[config.mk]
export PLATFORM = asap7
export DESIGN_NAME = clk_gen_param_flat
export DESIGN_NICKNAME = d
export VERILOG_FILES = /design/src/rtl/clk_gen_param_if.sv /design/src/rtl/clk_gen_param.sv /design/src/flat_wrapper.sv
export SDC_FILE = /design/constraint.sdc
export NUM_CORES = 1
export LEC_CHECK = 0
export BUFFER_PORTS_ARGS = -buffer_cell BUFx4_ASAP7_75t_R
export CELL_PAD_IN_SITES_DETAIL_PLACEMENT = 0
export CELL_PAD_IN_SITES_GLOBAL_PLACEMENT = 1
export CORE_UTILIZATION = 34
export CORNER = WC
export DETAILED_ROUTE_END_ITERATION = 16
export GPL_ROUTABILITY_DRIVEN = 0
export PLACE_DENSITY_LB_ADDON = 0.1
export SLEW_MARGIN = 20
export SYNTH_ARGS = -nofsm -noshare
export SYNTH_HDL_FRONTEND = slang
export SYNTH_SLANG_ARGS = --single-unit
[constraint.sdc]
# times in ps, capacitances in fF
create_clock -name clk8f -period 370 [get_ports clk8f]
set_clock_uncertainty 20 [all_clocks]
set_input_delay 18.5 -clock clk8f [delete_from_list [all_inputs] [get_ports clk8f]]
set_output_delay 18.5 -clock clk8f [all_outputs]
set_load 3 [all_outputs]
[src/rtl/clk_gen_param_if.sv]
`default_nettype none
// ============================================================================
// Module      : clk_gen_param_if
// Description : Control/status bundle for the clk_gen_param divider. The
//               master side is the generator (drives clocks and status);
//               the slave side is the consumer that requests run.
// Revision    : 1.0 - initial release
// ============================================================================
interface clk_gen_param_if #(
  parameter int NUM_DIV = 3
);
  logic               run;
  logic [NUM_DIV-1:0] clk_out;
  logic [NUM_DIV-1:0] clk_rise;
  logic               locked;
  logic               running;

  modport master (
    input  run,
    output clk_out,
    output clk_rise,
    output locked,
    output running
  );

  modport slave (
    output run,
    input  clk_out,
    input  clk_rise,
    input  locked,
    input  running
  );
endinterface
`default_nettype wire

[src/rtl/clk_gen_param.sv]
`default_nettype none
// ============================================================================
// Module      : clk_gen_param
// Description : Parametrised clock divider on clk8f. Output i is clk8f/2^(i+1)
//               taken straight from a counter flop, with a registered
//               rising-edge strobe per output, run/stop control that always
//               stops on the common low phase, and a lock indicator.
//               Optional macro CLK_GEN_SYNC_RUN_EN adds a 2-flop synchroniser
//               on run (adds 2 cycles to every run-related latency).
// Revision    : 1.0 - initial release
// ============================================================================
module clk_gen_param #(
  parameter int NUM_DIV     = 3,
  parameter int LOCK_CYCLES = 2
) (
  input  wire                    clk8f,
  input  wire                    reset,   // asynchronous, active low
  clk_gen_param_if.master        bus
);

  typedef enum logic [1:0] {
    ST_IDLE     = 2'd0,
    ST_RUN      = 2'd1,
    ST_STOPPING = 2'd2
  } state_t;

  localparam logic [3:0] C_LOCK_MAX = 4'(LOCK_CYCLES);

  state_t             r_state;
  logic [NUM_DIV-1:0] r_cnt;
  logic [NUM_DIV-1:0] r_rise;
  logic               r_locked;
  logic               r_running;
  logic [3:0]         r_lock_cnt;

  logic               w_run;
  logic [NUM_DIV-1:0] w_cnt_inc;
  logic [NUM_DIV-1:0] w_rise;
  logic               w_wrap;

`ifdef CLK_GEN_SYNC_RUN_EN
  logic r_run_meta;
  logic r_run_sync;

  // Bring the asynchronous run request into the clk8f domain
  always_ff @(posedge clk8f or negedge reset) begin
    if (!reset) begin
      r_run_meta <= 1'b0;
      r_run_sync <= 1'b0;
    end else begin
      r_run_meta <= bus.run;
      r_run_sync <= r_run_meta;
    end
  end

  assign w_run = r_run_sync;
`else
  assign w_run = bus.run;
`endif

  // A bit rises exactly when it is 0 now and 1 after the increment
  assign w_cnt_inc = r_cnt + 1'b1;
  assign w_rise    = ~r_cnt & w_cnt_inc;
  assign w_wrap    = &r_cnt;

  // Run/stop FSM, divider counter, strobes and lock tracking
  always_ff @(posedge clk8f or negedge reset) begin
    if (!reset) begin
      r_state    <= ST_IDLE;
      r_cnt      <= '0;
      r_rise     <= '0;
      r_locked   <= 1'b0;
      r_running  <= 1'b0;
      r_lock_cnt <= 4'd0;
    end else begin
      r_rise <= '0;
      case (r_state)
        ST_IDLE: begin
          // cnt stays 0 on the start edge so every start is phase-aligned
          r_cnt      <= '0;
          r_locked   <= 1'b0;
          r_lock_cnt <= 4'd0;
          if (w_run) begin
            r_state   <= ST_RUN;
            r_running <= 1'b1;
          end
        end

        ST_RUN: begin
          if (!w_run && w_wrap) begin
            // Stop request lands on the common low phase: stop right here
            r_state    <= ST_IDLE;
            r_cnt      <= '0;
            r_running  <= 1'b0;
            r_locked   <= 1'b0;
            r_lock_cnt <= 4'd0;
          end else begin
            r_cnt  <= w_cnt_inc;
            r_rise <= w_rise;
            if (!w_run) begin
              r_state <= ST_STOPPING;
            end
            if (w_wrap && (r_lock_cnt != C_LOCK_MAX)) begin
              r_lock_cnt <= r_lock_cnt + 4'd1;
              if ((r_lock_cnt + 4'd1) == C_LOCK_MAX) begin
                r_locked <= 1'b1;
              end
            end
          end
        end

        ST_STOPPING: begin
          // Keep counting so no high phase is truncated
          r_cnt  <= w_cnt_inc;
          r_rise <= w_rise;
          if (w_wrap) begin
            // The wrap edge wins over a late run re-request
            r_state    <= ST_IDLE;
            r_running  <= 1'b0;
            r_locked   <= 1'b0;
            r_lock_cnt <= 4'd0;
          end else if (w_run) begin
            r_state <= ST_RUN;
          end
        end

        default: begin
          r_state   <= ST_IDLE;
          r_cnt     <= '0;
          r_running <= 1'b0;
          r_locked  <= 1'b0;
        end
      endcase
    end
  end

  // Clock outputs come directly from flops
  assign bus.clk_out  = r_cnt;
  assign bus.clk_rise = r_rise;
  assign bus.locked   = r_locked;
  assign bus.running  = r_running;

endmodule
`default_nettype wire
[src/flat_wrapper.sv]
// flat-port wrapper written by rule: the top's interface ports become plain ports
module clk_gen_param_flat 
#(
  parameter int NUM_DIV     = 3,
  parameter int LOCK_CYCLES = 2
)
  (clk8f, reset, bus_run, bus_clk_out, bus_clk_rise, bus_locked, bus_running);
  clk_gen_param_if #(.NUM_DIV(NUM_DIV)) bus_i ();
  input  wire clk8f;
  input  wire reset;
  input wire logic [$bits(bus_i.run)-1:0] bus_run;
  output wire logic [$bits(bus_i.clk_out)-1:0] bus_clk_out;
  output wire logic [$bits(bus_i.clk_rise)-1:0] bus_clk_rise;
  output wire logic [$bits(bus_i.locked)-1:0] bus_locked;
  output wire logic [$bits(bus_i.running)-1:0] bus_running;
  assign bus_i.run = bus_run;
  assign bus_clk_out = bus_i.clk_out;
  assign bus_clk_rise = bus_i.clk_rise;
  assign bus_locked = bus_i.locked;
  assign bus_running = bus_i.running;
  clk_gen_param #(.NUM_DIV(NUM_DIV), .LOCK_CYCLES(LOCK_CYCLES)) u_core (.clk8f(clk8f), .reset(reset), .bus(bus_i));
endmodule
==> results.rst, run 1 <==
.. list-table::
   :header-rows: 1

   * - Metric
     - Value
   * - Die area
     - around 54 um2
   * - Part of the power in registers
     - 0.377
   * - Post-DR vias/cell
     - 5.191
   * - Final period utilization
     - 0.9702
   * - Cell area after technology mapping
     - between 9 and 10 um2
   * - Vias
     - around 730
   * - Proportion of synthesized chip area in sequential cells
     - 0.5022
   * - Max IR drop VDD
     - 0.003431 V
   * - Area of placed instances
     - about 13 um2
   * - Biggest area consumer among synthesized cells
     - DFFASRHQNx1
   * - Worst Hold Slack
     - 4.928 ps
   * - CTS Sinks
     - 13
   * - Internal portion of total power
     - about 0.000055 W
   * - Number of global-route vias before repair
     - between 700 and 800
   * - Family with the most delay on the worst path
     - flip-flops
   * - Result of the run
     - finished, final reports clean
   * - Synth Warn #
     - 1
   * - Cell row count
     - 19
   * - RSZ-0062 raised after global routing
     - no
   * - Largest cells by area after synthesis
     - DFFASRHQNx1 (50%), AND3x1 (6.2%), INVx1 (6.2%)
   * - Ports placed on the boundary
     - 11
   * - Post_cts resized
     - 0
   * - First-pass GRT wire length
     - just under 300 um
   * - Initial standard-cell utilization of the core
     - 0.3578
   * - Clock tree from TritonCTS
     - built
   * - Leak Pwr
     - 136.5 nW
   * - Crit Path Category
     - reg -> reg
   * - Clk root buf
     - BUFx2
   * - TritonCTS buffer count
     - 3
   * - Switching power
     - 0.00003078 W
   * - H-tree level count
     - 1
   * - Post-cts hold buffer count
     - 5
   * - Minimum setup slack in the final design
     - 11.03 ps
   * - Critical path cell sequence
     - OR3x2 -> OA211x2 -> AND4x1 -> AO221x2
   * - Number of remaining DRC errors
     - 0
   * - Synthesized instance count
     - between 60 and 70
   * - Post-Synthesis Mean Instance Area
     - between 0.1 and 0.15 um2
   * - Buffer and inverter count on the worst path
     - 0
   * - Pre-antenna DRT Iters
     - 3
   * - Wire length reported by the detailed router
     - around 170 um
   * - Fraction of final layout cells sized beyond drive strength 1
     - 0.3981
   * - Critical path startpoint category
     - flop
   * - Distinct cell type count after synthesis
     - 21
   * - Crit-path max cell delay
     - about 120 ps
   * - Clk Latency, worst-skew pair
     - between 60 and 70 ps
   * - Min-Delay Path Class
     - in -> reg
   * - Die Span Y
     - 7.372 um
   * - Crit path time final
     - 359.0 ps
   * - Antenna Nets Post-Route
     - 0
   * - Setup TNS Final
     - 0 ps
   * - Pwr Density
     - 6395 nW/um2
   * - Post-CTS Setup Inserts
     - 0
   * - All-Layer GR Usage
     - 0.04538
   * - Worst rel slew slack
     - 0.7031
   * - Capturing element type of the critical path
     - flop
   * - MaxCap Viol Count
     - 0
   * - Data arrival time of the critical path
     - a little under 400 ps
   * - Area added between synthesis and finish
     - 36.71%
   * - Buffer depth of the longest clock path
     - 2
   * - Required time of the worst setup path
     - 406 ps
   * - Core box area
     - 27.43 um2
   * - Average wire per standard cell
     - 1.177 um
   * - X dimension of the die
     - approximately 7.4 um
   * - Post-route standard cell area excluding fillers
     - between 10 and 15 um2
   * - Switching Share
     - 0.3588
   * - Initial detailed-routing violation count
     - 51
   * - Final antenna diode count
     - 0
   * - Top-area cell type share of the netlist area
     - 0.5022
   * - Final Max Slew Viols
     - 0
   * - Final number of setup-violating endpoints
     - 0
   * - Remaining global-route overflow
     - 0
   * - Total of buffers placed on input and output ports
     - 10
   * - Critical path's slowest cell
     - DFFASRHQNx1
   * - Transition time of the tightest slew-check pin
     - about 95 ps
   * - Count of endpoints failing hold in the final timing report
     - 0
   * - Final layout net count
     - roughly 110
   * - Yosys reg bits
     - 13
   * - Clock group share of total power
     - 0.218
   * - Peak fanout along the critical path
     - 5
   * - Clock slew at reported path FFs
     - about 37 ps
   * - Post-placement worst setup slack
     - between 10 and 15 ps
   * - Comb power frac
     - 0.405
   * - Detailed placement HPWL
     - about 130 um
   * - Fmax
     - 2.786 GHz
   * - Maximum number of pins on one net before global-route repair
     - 14
   * - Pwr Total
     - roughly 0.000086 W
flip-flops by register name, summed over array words and instances, names as in the netlist:
register,count
u_core.bus.clk_out,3
u_core.r_state,2
u_core.bus.locked,1
u_core.bus.clk_rise,2
u_core.r_lock_cnt,4
u_core.bus.running,1
layout by cell type (no fill, tap or decap):
cell,instances
BUFx2,15
INVx1,14
DFFASRHQNx1,13
TIEHIx1,13
BUFx4,10
AND3x1,7
AND2x2,5
AO21x1,4
AND4x1,4
OA21x2,3
AO221x2,3
XOR2x2,2
OR3x2,1
OR5x1,1
NOR3x1,1
AOI21x1,1
OA211x2,1
AND5x1,1
OA22x2,1
NOR2x1,1
NAND2x1,1
AO32x1,1
logic make-up after synthesis:
logic type	after synthesis	share of synthesized area
buffers and inverters	16	0.07727
AND/OR/NAND/NOR	22	0.2169
other	1	0.004458
AO/OA/AOI/OAI	14	0.1664
flip-flops	13	0.5022
XOR/XNOR	2	0.03269
power groups by stage:
| stage | combinational (W) | sequential, W | clock [W] |
|---|---|---|---|
| finish | 0.0000347 | 0.0000323 | 0.0000187 |
| global route | 0.0000365 | 0.0000327 | 0.0000200 |
| CTS | 0.0000349 | 0.0000324 | 0.0000194 |
| detailed placement | 0.0000340 | 0.0000331 | 0 |
| global placement | 0.0000341 | 0.0000329 | 0 |
| floorplan | 0.0000215 | 0.0000338 | 0 |
area by class of cell:
| cell class | count | area [um2] |
|---|---|---|
| clock buffers | 4 | 0.2916 |
| fillers | 149 | 14.01 |
| inverters | 14 | 0.6124 |
| multi-input cells | 38 | 4.082 |
| flip-flops and latches | 13 | 4.928 |
| well taps | 38 | 1.108 |
| tie cells | 13 | 0.5686 |
| repair buffers | 21 | 1.823 |
layer usage:
| layer | global-route usage | vias to the layer above | wire, um |
|---|---|---|---|
| M7 | 0 | - | 0 |
| M6 | 0 | 0 | 0 |
| M5 | 0.02773 | 0 | 10 |
| M4 | 0.01836 | 11 | 17 |
| M3 | 0.07847 | 39 | 71 |
| M2 | 0.1015 | 392 | 65 |
| M1 | - | 290 | - |
stage by stage:
stage	utilization	std cells
final	0.4891	141
after global routing	0.4891	141
after CTS	0.4891	141
after detailed placement	0.4652	132
after global placement	0.4652	132
after floorplan	-	80
cell usage after synthesis (all sizes together):
cell,count
TIEHI,1
DFFASRHQN,13
OR5,1
AND5,1
INV,14
AO21,4
OA21,3
AND2,5
OR3,1
OA22,1
BUF,2
NOR3,1
XOR2,2
AO221,3
NAND2,1
AND4,4
OA211,1
AO32,1
NOR2,1
AND3,7
AOI21,1
tightest hold or removal path: stages:
cell and delay [ps]:
BUFx2 23, BUFx4 40, AND2x2 32
path summary, 6_finish.rpt:
check | start | endpoint | slack [ps] | depth (start not counted)
max | u_core.bus.clk_out[2] | u_core.r_lock_cnt[3] | 11 | 4
min | bus_run | u_core.r_state[0] | 5 | 3
max reg2reg | u_core.bus.clk_out[2] | u_core.r_lock_cnt[3] | 11 | 4
min reg2reg | u_core.bus.locked | u_core.bus.locked | 87 | 2
max in group asynchronous | reset | u_core.bus.clk_rise[2] | 287 | 4
min in group asynchronous | reset | u_core.r_lock_cnt[0] | 13 | 4
Power figures use the tool's default switching activity.
==> run 2, diff against run 1 <==
--- a/config.mk
+++ b/config.mk
@@ -12,6 +12,7 @@
 export CORNER = WC
 export DETAILED_ROUTE_END_ITERATION = 16
 export GPL_ROUTABILITY_DRIVEN = 0
+export MAX_ROUTING_LAYER = M5
 export PLACE_DENSITY_LB_ADDON = 0.1
 export SLEW_MARGIN = 20
 export SYNTH_ARGS = -nofsm -noshare
==> constraint.sdc (replaced) <==
# times in ps, capacitances in fF
create_clock -name clk8f -period 450 [get_ports clk8f]
set_clock_uncertainty 20 [all_clocks]
set_input_delay 22.5 -clock clk8f [delete_from_list [all_inputs] [get_ports clk8f]]
set_output_delay 22.5 -clock clk8f [all_outputs]
set_load 3 [all_outputs]
==> run 2 against run 1 <==
Sequential share of layout area up 1.2 points. Combinational power shrank 27%. Wire length down 1.2%. Design area is 3.3% lower.
==> results.rst, run 2 (same netlist as run 1, synthesis figures left out) <==
.. list-table::
   :header-rows: 1

   * - Metric
     - Value
   * - Clock group share of total power
     - 0.224 (+0.006)
   * - Final antenna diode count
     - 0 (unchanged)
   * - Most used cells in the layout excluding fill and tap cells
     - INVx1 (14), DFFASRHQNx1 (13), TIEHIx1 (13)
   * - Post-route standard cell area excluding fillers
     - 12.98 um2 (-3.3%)
   * - Comb power frac
     - 0.372 (-0.033)
   * - Clk Latency, worst-skew pair
     - 61 ps (about the same)
   * - Worst rel slew slack
     - 0.7000 (-0.003076)
   * - X dimension of the die
     - 7.372 um (unchanged)
   * - Data arrival time of the critical path
     - 411 ps (+16 ps)
   * - Crit-path max cell delay
     - 122 ps (+6 ps)
   * - Remaining global-route overflow
     - 0 (unchanged)
   * - Internal portion of total power
     - 0.00004373 W (-20%)
   * - Average wire per standard cell
     - 1.215 um (+3.2%)
   * - Final period utilization
     - 0.8334 (-0.1368)
   * - Wire length reported by the detailed router
     - 164 um (-1.2%)
   * - All-Layer GR Usage
     - 0.05722 (+0.01183)
   * - Cell row count
     - 19 (unchanged)
   * - Area added between synthesis and finish
     - 32.25%
   * - Final number of setup-violating endpoints
     - 0 (unchanged)
   * - Transition time of the tightest slew-check pin
     - 95.99 ps (+0.9845 ps)
   * - Fmax
     - 2.666 GHz (-4.3%)
   * - Critical path's slowest cell
     - DFFASRHQNx1
   * - Critical path startpoint category
     - flop
   * - Register ranked first by flip-flop count
     - u_core.r_lock_cnt
   * - Maximum number of pins on one net before global-route repair
     - 14 (unchanged)
   * - Ports placed on the boundary
     - 11 (unchanged)
   * - Most common cell after layout, fill and taps aside
     - INVx1
   * - Number of global-route vias before repair
     - 661 (-8.6%)
   * - Number of remaining DRC errors
     - 0 (unchanged)
   * - TritonCTS buffer count
     - 3 (unchanged)
   * - Area of placed instances
     - 12.32 um2 (-3.4%)
   * - Antenna Nets Post-Route
     - 0 (unchanged)
   * - Clock tree from TritonCTS
     - built
   * - Result of the run
     - finished, final reports clean
   * - Clk root buf
     - BUFx2
   * - Post-CTS Setup Inserts
     - 0 (unchanged)
   * - RSZ-0062 raised after global routing
     - no
   * - Pre-antenna DRT Iters
     - 2 (-1)
   * - Setup TNS Final
     - 0 ps (unchanged)
   * - Clock slew at reported path FFs
     - 37 ps (about the same)
   * - Fraction of final layout cells sized beyond drive strength 1
     - 0.3608 (-0.03723)
   * - Switching power
     - 0.00002476 W (-20%)
   * - Vias
     - 706 (-3.6%)
   * - Reg2Reg Setup Slack
     - 75 ps (+64 ps)
   * - Count of endpoints failing hold in the final timing report
     - 0 (unchanged)
   * - Final layout net count
     - 101 (-5.6%)
   * - Min-Delay Path Class
     - in -> async
   * - Part of the power in registers
     - 0.404 (+0.027)
   * - Post-DR vias/cell
     - 5.230 (+0.73%)
   * - Initial standard-cell utilization of the core
     - 0.3578 (unchanged)
   * - Buffer depth of the longest clock path
     - 2 (unchanged)
   * - Crit Path Category
     - reg -> reg
   * - Buffer and inverter count on the worst path
     - 0 (unchanged)
   * - CTS Sinks
     - 13 (unchanged)
   * - Post_cts resized
     - 0 (unchanged)
   * - Required time of the worst setup path
     - 486 ps (+80 ps)
   * - Peak fanout along the critical path
     - 7 (+2)
   * - Core box area
     - 27.43 um2 (unchanged)
   * - Switching Share
     - 0.3608 (+0.002027)
   * - Number of flip-flops under the largest register name
     - 4 (unchanged)
   * - First-pass GRT wire length
     - 281 um (-5.1%)
   * - Detailed placement HPWL
     - 128.5 um (-0.70%)
   * - H-tree level count
     - 1 (unchanged)
   * - Die area
     - 54.35 um2 (unchanged)
   * - Crit path time final
     - 375.0 ps (+16.06 ps)
   * - Final Max Slew Viols
     - 0 (unchanged)
   * - Pwr Density
     - 5288 nW/um2 (-17%)
   * - Family with the most delay on the worst path
     - flip-flops
   * - Total of buffers placed on input and output ports
     - 10 (unchanged)
   * - Max IR drop VDD
     - 0.002307 V (-33%)
   * - MaxCap Viol Count
     - 0 (unchanged)
   * - Capturing element type of the critical path
     - flop
   * - Leak Pwr
     - 128.2 nW (-6.1%)
   * - Critical path cell sequence
     - OR3x2 -> OA211x2 -> AND4x1 -> AO221x2
   * - Post-cts hold buffer count
     - 4 (-1)
   * - Initial detailed-routing violation count
     - 31 (-39%)
   * - Die Span Y
     - 7.372 um (unchanged)
==> run 2: cell count changes in the layout (fill, tap and decap cells not counted) <==
| cell | change |
|---|---|
| BUFx2 | -6 |
==> run 2: final timing paths <==
kind,cells past startpoint,from,endpoint
worst max-delay path,4,u_core.bus.clk_out[1],u_core.r_lock_cnt[3]
worst min-delay path,4,reset,u_core.r_lock_cnt[0]
worst max register to register,4,u_core.bus.clk_out[1],u_core.r_lock_cnt[3]
worst min register to register,2,u_core.bus.locked,u_core.bus.locked
max in group asynchronous,4,reset,u_core.bus.clk_rise[2]
min in group clk8f,5,bus_run,u_core.r_state[1]
==> run 2: final cells by class <==
| class | count | area [um2] |
|---|---|---|
| Tie cell | 13 | 0.5686 |
| Fill cell | 156 | 14.45 |
| Inverter | 14 | 0.6124 |
| Sequential cell | 13 | 4.928 |
| Timing Repair Buffer | 15 | 1.385 |
| Tap cell | 38 | 1.108 |
| Clock buffer | 4 | 0.2916 |
| Multi-Input combinational cell | 38 | 4.082 |
==> run 2: metrics by stage <==
step	setup slack, ps	hold slack, ps	utilization	std cells	total power [W]
after floorplan	90.91	-25.75	-	80	0.00004550
after global placement	81.65	12.66	0.4492	126	0.00005344
after detailed placement	76.33	13.21	0.4492	126	0.00005343
after CTS	73.91	0.5311	0.4705	134	0.00006939
after global routing	65.01	14.57	0.4732	135	0.00007180
final	74.97	15.95	0.4732	135	0.00006862
==> run 2: power by group through the flow <==
| stage | Sequential [W] | Combinational [W] | Clock (W) |
|---|---|---|---|
| 6_report | 0.0000277 | 0.0000255 | 0.0000154 |
| 5_1_grt | 0.0000280 | 0.0000267 | 0.0000171 |
| 4_1_cts | 0.0000277 | 0.0000257 | 0.0000160 |
| 3_5_place_dp | 0.0000283 | 0.0000251 | 0 |
| 3_3_place_gp | 0.0000281 | 0.0000253 | 0 |
| 2_1_floorplan | 0.0000278 | 0.0000177 | 0 |
==> run 2: tightest hold or removal path: stages <==
cell	delay, ps
BUFx2	19
BUFx2	23
BUFx4	30
BUFx2	53
==> run 2: routing by layer <==
| layer | global-route usage | wire (um) | vias to the layer above |
|---|---|---|---|
| M7 | - | 0 | - |
| M6 | - | 0 | 0 |
| M5 | 0.02365 | 8 | 0 |
| M4 | 0.02155 | 15 | 11 |
| M3 | 0.07725 | 73 | 36 |
| M2 | 0.09597 | 67 | 381 |
| M1 | - | - | 278 |
==> run 3, diff against run 2 <==
==> constraint.sdc (replaced) <==
# times in ps, capacitances in fF
create_clock -name clk8f -period 329 [get_ports clk8f]
set_clock_uncertainty 20 [all_clocks]
set_input_delay 16.45 -clock clk8f [delete_from_list [all_inputs] [get_ports clk8f]]
set_output_delay 16.45 -clock clk8f [all_outputs]
set_load 3 [all_outputs]
==> run 3 against run 2 <==
The run now ends with negative setup slack unresolved. Global-route usage rose by 0.47 points. Register-to-register slack lost 86 ps. First-iteration DRC count fell by 74%. Critical path depth did not move. Worst setup slack worse by 86 ps. Sequential power grew 30%. Design area grew 10%.
==> results.rst, run 3 (same netlist as run 1, synthesis figures left out) <==
.. list-table::
   :header-rows: 1

   * - Metric
     - Value
   * - Post-DR vias/cell
     - 5.107 (-2.4%)
   * - Minimum setup slack in the final design
     - -10.84 ps (-85.81 ps)
   * - Final antenna diode count
     - 0 (unchanged)
   * - Data arrival time of the critical path
     - 378 ps (-34 ps)
   * - Peak fanout along the critical path
     - 5 (-2)
   * - Crit Path Category
     - reg -> reg
   * - Final period utilization
     - 1.033 (+0.1995)
   * - Vias
     - 766 (+8.5%)
   * - Critical path startpoint category
     - flop
   * - Pwr Density
     - 6809 nW/um2 (+29%)
   * - MaxCap Viol Count
     - 0 (unchanged)
   * - Critical path cell sequence
     - OR3x2 -> OA211x2 -> AND4x1 -> AO221x2
   * - Count of endpoints failing hold in the final timing report
     - 0 (unchanged)
   * - TritonCTS buffer count
     - 3 (unchanged)
   * - Worst Hold Slack
     - 0.9389 ps (-15.01 ps)
   * - Die area
     - 54.35 um2 (unchanged)
   * - Endpoint of the most critical register-to-register path
     - u_core.r_lock_cnt[3]
   * - Crit-path max cell delay
     - 110 ps (-12 ps)
   * - Final layout net count
     - 116 (+15%)
   * - Clk root buf
     - BUFx2
   * - Min-Delay Path Class
     - in -> reg
   * - Clock slew at reported path FFs
     - 33 ps (-4 ps)
   * - Most used cells in the layout excluding fill and tap cells
     - BUFx2 (23), DFFASRHQNx1 (13), TIEHIx1 (13)
   * - Fmax
     - 2.943 GHz (+10%)
   * - Fill cell count
     - 171 (+9.6%)
   * - Internal portion of total power
     - 0.00006234 W (+43%)
   * - Hold Path Stages
     - 4
   * - Worst rel slew slack
     - 0.6974 (-0.002664)
   * - Clk Latency, worst-skew pair
     - 62 ps (about the same)
   * - Final number of setup-violating endpoints
     - 2 (+2)
   * - Final Max Slew Viols
     - 0 (unchanged)
   * - Setup crit start
     - u_core.bus.clk_out[2]
   * - Wire length reported by the detailed router
     - 173 um (+5.5%)
   * - Ports placed on the boundary
     - 11 (unchanged)
   * - Number of remaining DRC errors
     - 0 (unchanged)
   * - Core box area
     - 27.43 um2 (unchanged)
   * - Area of placed instances
     - 13.36 um2 (+8.4%)
   * - Hold Path End
     - u_core.r_state[1]
   * - Clock group share of total power
     - 0.218 (-0.006)
   * - Cell row count
     - 19 (unchanged)
   * - Reg2reg start
     - u_core.bus.clk_out[2]
   * - Setup TNS Final
     - -18.69 ps (-18.69 ps)
   * - Area of the multi-input gates
     - 4.257 um2 (+4.3%)
   * - Switching Share
     - 0.3582 (-0.002594)
   * - Most common cell after layout, fill and taps aside
     - BUFx2
   * - Sequential cell area
     - 4.928 um2 (unchanged)
   * - Area added between synthesis and finish
     - 45.77%
   * - Buffer depth of the longest clock path
     - 2 (unchanged)
   * - Register ranked first by flip-flop count
     - u_core.r_lock_cnt
   * - Transition time of the tightest slew-check pin
     - 96.85 ps (+0.8525 ps)
   * - Post-route standard cell area excluding fillers
     - 14.30 um2 (+10%)
   * - Number of global-route vias before repair
     - 759 (+15%)
   * - Fraction of final layout cells sized beyond drive strength 1
     - 0.4821 (+0.1213)
   * - Required time of the worst setup path
     - 367 ps (-119 ps)
   * - Maximum number of pins on one net before global-route repair
     - 14 (unchanged)
   * - Crit path time final
     - 339.8 ps (-35.19 ps)
   * - Result of the run
     - finished, violations left
   * - Number of standard cells in the final layout excluding fillers
     - 150 (+11%)
   * - Violated checks
     - negative setup slack
   * - Initial detailed-routing violation count
     - 8 (-74%)
   * - Average wire per standard cell
     - 1.153 um (-5.1%)
   * - First-pass GRT wire length
     - 314 um (+12%)
   * - RSZ-0062 raised after global routing
     - yes
   * - All-Layer GR Usage
     - 0.06196 (+0.004749)
   * - Remaining global-route overflow
     - 0 (unchanged)
   * - Die Span Y
     - 7.372 um (unchanged)
   * - Detailed placement HPWL
     - 137.6 um (+7.1%)
   * - Number of flip-flops under the largest register name
     - 4 (unchanged)
   * - Critical path's slowest cell
     - DFFASRHQNx1
   * - Part of the power in registers
     - 0.370 (-0.034)
   * - Total of buffers placed on input and output ports
     - 10 (unchanged)
   * - Comb power frac
     - 0.412 (+0.040)
   * - Utilization after layout
     - 0.5215 (+0.04838)
   * - Pre-antenna DRT Iters
     - 2 (unchanged)
   * - Capturing element type of the critical path
     - flop
   * - H-tree level count
     - 1 (unchanged)
   * - Clock tree from TritonCTS
     - built
   * - Antenna Nets Post-Route
     - 0 (unchanged)
   * - Cell count after placement
     - 140 (+11%)
   * - Switching power
     - 0.00003489 W (+41%)
   * - X dimension of the die
     - 7.372 um (unchanged)
   * - Initial standard-cell utilization of the core
     - 0.3578 (unchanged)
   * - Leak Pwr
     - 156.9 nW (+22%)
   * - Max IR drop VDD
     - 0.004006 V (+74%)
   * - CTS Sinks
     - 13 (unchanged)
   * - Path depth of the worst reg2reg path
     - 4 (unchanged)
   * - Worst min-delay path startpoint
     - bus_run
   * - Reg2Reg Setup Slack
     - -11 ps (-86 ps)
-- run 3: cell types whose count changed in the layout (fill, tap and decap cells not counted) --
cell    change
AND5x1      -1
AND5x2      +1
BUFx2      +14
BUFx3       +1
INVx1       -3
INVx2       +3
-- run 3: critical path: cells and delay by family, from the launching register on --
| kind | cells | cell delay [ps] |
|---|---|---|
| and+or+nand+nor | 2 | 95 |
| DFF | 1 | 110 |
| AOI/OAI and AO/OA | 2 | 113 |
-- run 3: area by class of cell --
cell class | count | share of cell area
Clock buffer | 4 | 0.02039
Inverter | 14 | 0.04587
Multi-Input combinational cell | 38 | 0.2977
Sequential cell | 13 | 0.3445
Tap cell | 38 | 0.07747
Tie cell | 13 | 0.03976
Timing Repair Buffer | 30 | 0.1743
-- run 3: routing by layer --
metal  track usage  wire length, um  part of all wire
M3         0.08698               77              0.45
M6               -                0                 0
M5         0.02284                9             0.052
M2          0.1078               75              0.43
M4         0.01756               11             0.064
M7               -                0                 0
-- run 3: worst max path at each step --
stage                                      end  slack, ps  cells past startpoint
after floorplan             u_core.bus.running        -28                      5
after global placement    u_core.r_lock_cnt[3]        -15                      4
after detailed placement  u_core.r_lock_cnt[3]        -18                      4
after CTS                 u_core.r_lock_cnt[3]        -13                      4
after global routing      u_core.r_lock_cnt[3]        -18                      4
final                     u_core.r_lock_cnt[3]        -11                      4
-- run 3: through the flow --
stage,setup slack [ps],power [W]
after floorplan,-28.12,0.00006241
after global placement,-14.81,0.00007601
after detailed placement,-18.34,0.00007630
after CTS,-13.06,0.00009857
after global routing,-18.12,0.0001016
final,-10.84,0.00009739
-- run 3: what timing repair did --
item                       in CTS  in global routing
pin swaps                       4                  1
setup endpoints to repair       6                  6
gates resized for setup         3                  1
hold endpoints to repair       15                  0
setup buffers                   1                  0
hold buffers                    5                  0
-- run 3: power groups by stage --
| stage | sequential (W) | clock (W) | combinational, W |
|---|---|---|---|
| finish | 0.0000360 | 0.0000212 | 0.0000401 |
| CTS | 0.0000361 | 0.0000218 | 0.0000406 |
| global placement | 0.0000366 | 0 | 0.0000394 |
| global route | 0.0000365 | 0.0000228 | 0.0000423 |
| detailed placement | 0.0000369 | 0 | 0.0000394 |
| floorplan | 0.0000380 | 0 | 0.0000244 |
